[config.mk]
export PLATFORM = ihp-sg13g2
export DESIGN_NAME = rw_mode_scheduler
export DESIGN_NICKNAME = d
export VERILOG_FILES = /design/src/rtl/mc_sched_pkg.sv /design/src/rtl/sat_counter.sv /design/src/rtl/rw_mode_scheduler.sv
export SDC_FILE = /design/constraint.sdc
export NUM_CORES = 1
export LEC_CHECK = 0
export BUFFER_PORTS_ARGS = -buffer_cell sg13g2_buf_1
export CAP_MARGIN = 25
export CORE_AREA = 20 20 83 86
export CTS_CLUSTER_DIAMETER = 50
export DETAILED_ROUTE_END_ITERATION = 6
export DIE_AREA = 0 0 103 106
export GPL_ROUTABILITY_DRIVEN = 1
export PLACE_DENSITY = 0.65
export RECOVER_POWER = 25
export SLEW_MARGIN = 20
export SYNTH_ARGS = -nofsm -noshare
export SYNTH_HDL_FRONTEND = slang
export SYNTH_SLANG_ARGS = --single-unit
[constraint.sdc]
create_clock -name clk -period 2.9 [get_ports clk]
set_input_delay 0 -clock clk [delete_from_list [all_inputs] [get_ports clk]]
set_output_delay 0 -clock clk [all_outputs]
set_load 0.1 [all_outputs]
[src/rtl/mc_sched_pkg.sv]
// Shared types and width helpers for the channel read/write scheduler.
// Holds the channel mode encoding plus rank/count width functions.
package mc_sched_pkg;

    typedef enum logic {
        MODE_RD = 1'b0,
        MODE_WR = 1'b1
    } chan_mode_e;

    function automatic int rank_w(input int n);
        return (n > 1) ? $clog2(n) : 1;
    endfunction

    function automatic int cnt_w(input int depth);
        return $clog2(depth + 1);
    endfunction

endpackage

[src/rtl/sat_counter.sv]
// Saturating up-counter with synchronous clear (clear beats increment).
// Ports: clk, rst (async high), inc, clr; sat high while count == LIMIT.
module sat_counter #(
    parameter int WIDTH = 3,
    parameter int LIMIT = 4
) (
    input  logic clk,
    input  logic rst,
    input  logic inc,
    input  logic clr,
    output logic sat
);

    localparam logic [WIDTH-1:0] LIM = WIDTH'(LIMIT);

    logic [WIDTH-1:0] count;

    assign sat = (count == LIM);

    always_ff @(posedge clk or posedge rst) begin
        if (rst) begin
            count <= '0;
        end else if (clr) begin
            count <= '0;
        end else if (inc && !sat) begin
            count <= count + 1'b1;
        end
    end

endmodule

[src/rtl/rw_mode_scheduler.sv]
// Channel read/write mode scheduler: picks READ/WRITE from queue watermarks,
// burst and starvation rules; gates CAS grants; flags ungranted CAS.
// Ports: clk, rst, rdQCount, wrQCount, rdHeadRank, casIssue, casIsWrite,
//        casRank, DQTurnaroundFree -> channelMode, rankChanged, rdGrant,
//        wrGrant, protoErr.
module rw_mode_scheduler
    import mc_sched_pkg::*;
#(
    parameter int RQ_DEPTH        = 32,
    parameter int WQ_DEPTH        = 32,
    parameter int WR_HIGH_WM      = 24,
    parameter int WR_LOW_WM       = 8,
    parameter int MIN_BURST       = 4,
    parameter int RD_STARVE_LIMIT = 64,
    parameter int NUM_RANK        = 2,
    localparam int RQ_CNT_W       = cnt_w(RQ_DEPTH),
    localparam int WQ_CNT_W       = cnt_w(WQ_DEPTH),
    localparam int RANK_W         = rank_w(NUM_RANK)
) (
    input  logic                clk,
    input  logic                rst,
    input  logic [RQ_CNT_W-1:0] rdQCount,
    input  logic [WQ_CNT_W-1:0] wrQCount,
    input  logic [RANK_W-1:0]   rdHeadRank,
    input  logic                casIssue,
    input  logic                casIsWrite,
    input  logic [RANK_W-1:0]   casRank,
    input  logic                DQTurnaroundFree,
    output logic                channelMode,
    output logic                rankChanged,
    output logic                rdGrant,
    output logic                wrGrant,
    output logic                protoErr
);

    localparam int BURST_W  = cnt_w(MIN_BURST);
    localparam int STARVE_W = cnt_w(RD_STARVE_LIMIT);

    localparam logic [WQ_CNT_W-1:0] WR_HI = WQ_CNT_W'(WR_HIGH_WM);
    localparam logic [WQ_CNT_W-1:0] WR_LO = WQ_CNT_W'(WR_LOW_WM);

    chan_mode_e        state;
    logic [RANK_W-1:0] last_wr_rank;
    logic              sw_req;
    logic              burst_full;
    logic              starve_full;
    logic              rd_empty;
    logic              wr_empty;
    logic              wr_high;
    logic              wr_low;
    logic              in_wr;

    assign rd_empty = (rdQCount == '0);
    assign wr_empty = (wrQCount == '0);
    assign wr_high  = (wrQCount >= WR_HI);
    assign wr_low   = (wrQCount <= WR_LO);
    assign in_wr    = (state == MODE_WR);

    // Idle channel (both queues empty) never flips, even if starvation
    // saturated before the reads drained.
    always_comb begin
        sw_req = 1'b0;
        unique case (state)
            MODE_RD: begin
                sw_req = (wr_high && (burst_full || rd_empty))
                       || (rd_empty && !wr_empty);
            end
            MODE_WR: begin
                sw_req = (wr_empty && !rd_empty)
                       || (wr_low && burst_full && !rd_empty)
                       || (starve_full && burst_full);
            end
            default: sw_req = 1'b0;
        endcase
        if (rd_empty && wr_empty) begin
            sw_req = 1'b0;
        end
    end

    sat_counter #(
        .WIDTH(BURST_W),
        .LIMIT(MIN_BURST)
    ) u_burst (
        .clk(clk),
        .rst(rst),
        .inc(casIssue),
        .clr(sw_req),
        .sat(burst_full)
    );

    sat_counter #(
        .WIDTH(STARVE_W),
        .LIMIT(RD_STARVE_LIMIT)
    ) u_starve (
        .clk(clk),
        .rst(rst),
        .inc(in_wr && !rd_empty),
        .clr(!in_wr),
        .sat(starve_full)
    );

    assign channelMode = in_wr;

    assign rdGrant = !in_wr && DQTurnaroundFree && !rd_empty && !sw_req;
    assign wrGrant = in_wr && DQTurnaroundFree && !wr_empty && !sw_req;

    always_ff @(posedge clk or posedge rst) begin
        if (rst) begin
            state        <= MODE_RD;
            rankChanged  <= 1'b0;
            protoErr     <= 1'b0;
            last_wr_rank <= '0;
        end else begin
            if (casIssue && (casIsWrite ? !wrGrant : !rdGrant)) begin
                protoErr <= 1'b1;
            end
            if (casIssue && casIsWrite) begin
                last_wr_rank <= casRank;
            end
            // Compare against the rank of the last completed write, not a
            // write landing in the same decision cycle.
            if (sw_req) begin
                unique case (state)
                    MODE_WR: begin
                        state       <= MODE_RD;
                        rankChanged <= (rdHeadRank != last_wr_rank);
                    end
                    MODE_RD: begin
                        state       <= MODE_WR;
                        rankChanged <= 1'b0;
                    end
                    default: begin
                        state       <= MODE_RD;
                        rankChanged <= 1'b0;
                    end
                endcase
            end
        end
    end

endmodule
==> impl_metrics.py, run 1 <==
metrics = {
    "floorplanning": {
        "row_count": 16,
        "taps": 0,
        "initial_core_util_pct": 39.38,
        "io_pins": 24,
        "die_area_mm2": 0.01092,
        "dieHeight_um": 106,
        "die_x_um": 103,
        "core_area_mm2": 0.003774,
    },
    "setup_path": {
        "r2r-start": "u_starve.count[5]$_DFFE_PP0P_",
        "cp_slowest_cell": "buf_1",
        "timing.rr.end": "rankChanged$_DFFE_PP0P_",
        "crit_type": "reg -> out",
        "worstPathMaxFanout": 4,
        "cp_data_arrival_time_ns": 1.49,
        "rrSetupSlack_ns": 1.57,
        "cp.required_ns": 2.90,
        "critPathLaunchType": "flop",
        "cp-end-kind": "output pin",
        "crit_chain": "nor4_1 > nand3_1 > a221oi_1 > a21oi_1 > buf_1",
        "r2r_cells": 5,
        "slowest_delay_ns": 0.31,
    },
    "place": {
        "hpwl_um": 2167,
        "gp_congestion": 0.5565,
        "dpl_cell_area_mm2": 0.001660,
        "io_buffers": 23,
    },
    "synth": {
        "seq_area_frac_synth_pct": 46.15,
        "synth-warning-count": 1,
        "synth_top_area_cell": "dfrbpq_1",
        "synthesis.nets": 112,
        "syn_area_per_cell_um2": 15.98,
        "synth_area_leaders": "dfrbpq_1 (46%), nor2_1 (5.9%), o21ai_1 (4.9%)",
        "synth_top_area_share_pct": 46.15,
        "syn_area_mm2": 0.001486,
        "netlist_instances": 93,
        "ys_types": 24,
        "ys_ff_latch": 14,
    },
    "final_layout": {
        "diodes": 0,
        "final_cell_area_mm2": 0.001704,
        "drive_gt1_share_pct": 4.959,
        "final_common_cell": "buf_1",
        "fin_nets": 142,
        "syn_to_final_growth_pct": 14.65,
        "mostFrequentLayoutCells": "buf_1 (24), dfrbpq_1 (14), nor2_1 (12), nand2_1 (8), o21ai_1 (8)",
        "num-fill-cells": 229,
    },
    "routing": {
        "drcViolationCount": 0,
        "drt-vias-per-instance": 5.736,
        "drt-initial-drc-count": 37,
        "drtPass1Iterations": 4,
        "ant_nets": 0,
        "wl_per_cell_um": 21.98,
        "totalWireLength_um": 2660,
        "vias": 694,
    },
    "min_path": {
        "worst_hold_path.endpoint": "protoErr$_DFFE_PP0P_",
        "hold_depth": 4,
        "min_path_type": "in -> reg",
        "hp-start": "casIsWrite",
    },
    "grt": {
        "grt_usage_pct": 3.555,
        "grt_max_degree": 9,
        "antenna_found_initial": 0,
        "grt_pass1_wl_um": 4197,
        "overflow": 0,
        "first_global_vias": 730,
    },
    "pwr": {
        "leakagePower_nw": 135.5,
        "p_seq_share_pct": 63.7,
        "clkPwrFrac_pct": 9.1,
        "intPower_uw": 454.4,
        "ir_drop_mv": 3.562,
        "netSwitchingFraction_pct": 28.37,
        "p_per_area_mw_per_mm2": 372.5,
        "p_switching_uw": 180.0,
        "finalPower_uw": 634.6,
        "combPwrFrac_pct": 27.1,
    },
    "clock_tree": {
        "max-clock-path-buffers": 2,
        "cts_buffers": 3,
        "root_buffer": "buf_2",
        "h-tree-depth": 1,
        "cts.sinks": 14,
        "cts_tree": "done",
        "clk_latency_ns": 0.17,
        "clk_pin_slew_worst_paths_ns": 0.08,
        "cts-resized-gates": 0,
    },
    "sta": {
        "max_freq_mhz": 672.0,
        "slew_violations": 0,
        "hold_violations": 0,
        "fin_tns_setup_ns": 0,
        "drv_fanout": 0,
        "clock_skew_ns": 0.001854,
        "finalCritPeriodShare_pct": 51.32,
        "slew_headroom_pct": 82.71,
        "rsz0062_at_grt": "no",
        "setup_viol": 0,
        "worst_pin_slew_ns": 0.4335,
        "finalCriticalPeriod_ns": 1.488,
    },
    "run": {
        "cap_violations": 0,
    },
    "status": {
        "status": "finished clean",
    },
}
sequential cells by signal (all words and copies together) (netlist names):
name	cells
u_burst.count	3
channelMode	1
u_starve.count	7
rankChanged	1
protoErr	1
last_wr_rank	1
stage by stage:
stage          cells  hold WS [ns]  util, %  worst slack [ns]
5_1_grt          121       0.08762    45.14             1.293
3_3_place_gp     117        0.1879    43.99             1.663
4_1_cts          121       0.05712    45.14             1.426
6_report         121       0.05470    45.14             1.412
2_1_floorplan     93        0.1183        -             1.402
3_5_place_dp     117        0.1891    43.99             1.606
power by group through the flow:
| stage | sequential (mW) | clock (mW) | combinational [mW] |
|---|---|---|---|
| floorplan | 0.425 | 0 | 0.116 |
| global placement | 0.408 | 0 | 0.170 |
| detailed placement | 0.408 | 0 | 0.173 |
| CTS | 0.404 | 0.0593 | 0.173 |
| global route | 0.412 | 0.0649 | 0.190 |
| finish | 0.404 | 0.0579 | 0.172 |
area by class of cell:
cell class / count / area (µm²) / area share (%)
Multi-Input combinational cell: 74 / 772.9 / 45.37
Sequential cell: 14 / 685.8 / 40.26
Timing Repair Buffer: 25 / 190.5 / 11.18
Clock buffer: 3 / 27.22 / 1.597
Inverter: 5 / 27.22 / 1.597
critical path, delay by kind of cell, from the launching register on:
| kind | cells | cell delay (ns) |
|---|---|---|
| AOI/OAI and AO/OA | 2 | 0.41 |
| buffers and inverters | 1 | 0.31 |
| and+or+nand+nor | 2 | 0.39 |
| DFF | 1 | 0.22 |
routing by layer:
metal / track usage, % / vias up / share of wire (%) / wire (µm)
Metal1: - / 390 / - / -
Metal2: 8.138 / 300 / 48 / 1271
Metal3: 6.320 / 4 / 51 / 1360
Metal4: 0 / 0 / 1.1 / 28
Metal5: 0 / - / 0 / 0
timing repair:
action | in CTS | in global routing
setup endpoints to repair | 0 | 0
setup buffers | 0 | 0
hold buffers | 1 | 0
hold endpoints to repair | 1 | 0
cells by family (layout without fill, tap and decap cells):
logic type / count (synthesis) / in the layout / share of synthesized area [%]
AOI/OAI and AO/OA: 18 / 18 / 11.97
muxes: 3 / 3 / 3.663
and+or+nand+nor: 44 / 44 / 27.59
DFF: 14 / 14 / 46.15
buffers and inverters: 5 / 33 / 1.832
xor gates and xnor gates: 9 / 9 / 8.791
worst max path at each step:
stage                                       start                      end  cells after the start  slack [ns]
floorplan                 channelMode$_DFFE_PP0P_                  wrGrant                      3        1.40
global placement    u_starve.count[4]$_DFFE_PP0P_  rankChanged$_DFFE_PP0P_                      5        1.66
detailed placement  u_starve.count[4]$_DFFE_PP0P_  rankChanged$_DFFE_PP0P_                      5        1.61
CTS                 u_starve.count[4]$_DFFE_PP0P_                  wrGrant                      5        1.43
global route        u_starve.count[4]$_DFFE_PP0P_                  wrGrant                      5        1.29
finish              u_starve.count[5]$_DFFE_PP0P_                  wrGrant                      5        1.41
cells in the mapped netlist:
cell      number
a21o_1         1
a21oi_1        7
a21oi_2        1
a221oi_1       1
and2_1         5
and3_1         2
and4_1         1
dfrbpq_1      14
inv_1          5
mux2_1         3
nand2_1        8
nand2b_1       1
nand3_1        4
nand3b_1       1
nand4_1        2
nor2_1        12
nor2_2         1
nor3_1         2
nor4_1         1
nor4_2         1
o21ai_1        8
or3_1          3
xnor2_1        5
xor2_1         4
Power figures use the tool's default switching activity.
==> run 2, diff against run 1 <==
--- a/config.mk
+++ b/config.mk
@@ -12,7 +12,7 @@
 export DETAILED_ROUTE_END_ITERATION = 6
 export DIE_AREA = 0 0 103 106
 export GPL_ROUTABILITY_DRIVEN = 1
-export PLACE_DENSITY = 0.65
+export PLACE_DENSITY = 0.67
 export RECOVER_POWER = 25
 export SLEW_MARGIN = 20
 export SYNTH_ARGS = -nofsm -noshare
==> constraint.sdc (replaced) <==
create_clock -name clk -period 1.25 [get_ports clk]
set_input_delay 0 -clock clk [delete_from_list [all_inputs] [get_ports clk]]
set_output_delay 0 -clock clk [all_outputs]
set_load 0.1 [all_outputs]
==> impl_metrics.py, run 2 (same netlist as run 1, synthesis figures left out) <==
metrics = {
    "sta": {
        "drv_fanout": 0,
        "setup_viol": 0,
        "fin_tns_setup_ns": 0,
        "finalCriticalPeriod_ns": 1.234,
        "slew_headroom_pct": 83.19,
        "finalCritPeriodShare_pct": 98.73,
        "max_freq_mhz": 810.3,
        "worst_pin_slew_ns": 0.4215,
        "slew_violations": 0,
        "hold_violations": 0,
        "clock_skew_ns": 0.002453,
        "fin_hold_ws_ns": 0.06077,
        "setup_ws_ns": 0.01591,
    },
    "clock_tree": {
        "cts_tree": "done",
        "clk_pin_slew_worst_paths_ns": 0.08,
        "cts_buffers": 3,
        "root_buffer": "buf_2",
        "h-tree-depth": 1,
        "clk_latency_ns": 0.17,
        "cts.sinks": 14,
        "max-clock-path-buffers": 2,
    },
    "final_layout": {
        "final_cell_area_mm2": 0.001805,
        "mostFrequentLayoutCells": "buf_1 (31), dfrbpq_1 (13), nor2_1 (12), nand2_1 (8), o21ai_1 (8)",
        "top_regs": "u_starve.count: 7 flops, u_burst.count: 3 flops",
        "fin_nets": 151,
        "largest_register_ffs": 7,
        "largest_register": "u_starve.count",
        "diodes": 0,
        "final_common_cell": "buf_1",
        "syn_to_final_growth_pct": 21.49,
        "drive_gt1_share_pct": 9.160,
    },
    "setup_path": {
        "crit_type": "reg -> out",
        "crit_buf_inv": 3,
        "cp_data_arrival_time_ns": 1.23,
        "crit_chain": "nor4_2 > nand3_1 > buf_1 > a21oi_1 > buf_2 > a21oi_2 > buf_4",
        "cp-end-kind": "output pin",
        "cp.required_ns": 1.25,
        "crit_family": "buffers and inverters",
        "critPathLaunchType": "flop",
        "cp_slowest_cell": "dfrbpq_1",
        "slowest_delay_ns": 0.23,
        "worstPathMaxFanout": 3,
    },
    "grt": {
        "grt_pass1_wl_um": 4464,
        "antenna_found_initial": 0,
        "first_global_vias": 746,
        "overflow": 0,
        "grt_max_degree": 9,
        "grt_usage_pct": 3.757,
    },
    "floorplanning": {
        "die_area_mm2": 0.01092,
        "dieHeight_um": 106,
        "io_pins": 24,
        "row_count": 16,
        "core_area_mm2": 0.003774,
        "taps": 0,
        "initial_core_util_pct": 39.38,
        "die_x_um": 103,
    },
    "routing": {
        "drt-vias-per-instance": 5.527,
        "drt-initial-drc-count": 70,
        "wl_per_cell_um": 21.94,
        "vias": 724,
        "drcViolationCount": 0,
        "ant_nets": 0,
        "totalWireLength_um": 2874,
        "drtPass1Iterations": 4,
    },
    "status": {
        "status": "finished clean",
    },
    "pwr": {
        "intPower_mw": 1.082,
        "p_seq_share_pct": 61.4,
        "ir_drop_mv": 3.445,
        "p_per_area_mw_per_mm2": 840.6,
        "leakagePower_nw": 129.7,
        "p_switching_uw": 435.4,
        "netSwitchingFraction_pct": 28.69,
        "combPwrFrac_pct": 29.1,
        "clkPwrFrac_pct": 9.4,
    },
    "place": {
        "io_buffers": 23,
        "hpwl_um": 2282,
        "pre_cts_ws_ns": 0.1020,
        "gp_congestion": 0.5071,
        "dpl_cell_area_mm2": 0.001704,
    },
    "min_path": {
        "min_path_type": "in -> reg",
    },
    "run": {
        "cap_violations": 0,
    },
}
-- run 2: path summary, 6_finish.rpt --
path | slack [ns] | start | cells after the start | end
max reg2reg | 0.07 | u_starve.count[5]$_DFFE_PP0P_ | 6 | rankChanged$_DFFE_PP0P_
min | 0.06 | casIssue | 3 | protoErr$_DFFE_PP0P_
max in group asynchronous | 0.80 | rst | 3 | u_starve.count[1]$_DFFE_PP0P_
min in group asynchronous | 0.15 | rst | 2 | u_burst.count[2]$_DFFE_PP0P_
min reg2reg | 0.32 | protoErr$_DFFE_PP0P_ | 2 | protoErr$_DFFE_PP0P_
max | 0.02 | u_starve.count[5]$_DFFE_PP0P_ | 7 | wrGrant
-- run 2: power groups by stage --
stage	Combinational, mW	Sequential, mW	Clock, mW
after floorplan	0.270	0.986	0
final	0.442	0.932	0.143
after global routing	0.489	0.946	0.164
after CTS	0.425	0.930	0.148
after global placement	0.414	0.939	0
after detailed placement	0.423	0.943	0
-- run 2: what timing repair did --
action / 4_1_cts / 5_1_grt
resized for setup: 0 / 3
pin swaps: 1 / 3
endpoints found under the setup margin: 1 / 1
setup buffers: 1 / 4
hold endpoints to repair: 0 / 1
hold buffers: 0 / 1
-- run 2: layout make-up --
type | instances | area (µm²)
clock buffer | 4 | 34.47
fill | 235 | 1969
inverter | 5 | 27.22
multi-input combinational | 74 | 789.3
sequential | 14 | 687.7
timing repair buffer | 34 | 266.7
-- run 2: worst register-to-register path: stages, from the launching register on --
cell and delay (ns):
dfrbpq_1 0.23, nor4_2 0.14, nand3_1 0.14, a221oi_1 0.19, buf_1 0.11, o21ai_1 0.10
mux2_1 0.16
-- run 2: per-stage QoR --
| stage | total power [mW] | util [%] | instances |
|---|---|---|---|
| final | 1.518 | 47.84 | 131 |
| after global routing | 1.599 | 47.84 | 131 |
| after CTS | 1.503 | 46.25 | 126 |
| after detailed placement | 1.366 | 45.14 | 121 |
| after global placement | 1.353 | 45.14 | 121 |
| after floorplan | 1.256 | - | 93 |
-- run 2: metal layers --
layer,wire [µm],vias to the layer above,global-route usage (%)
Metal5,0,-,0
Metal4,55,0,0
Metal3,1062,14,5.300
Metal2,1756,301,10.53
Metal1,-,409,-
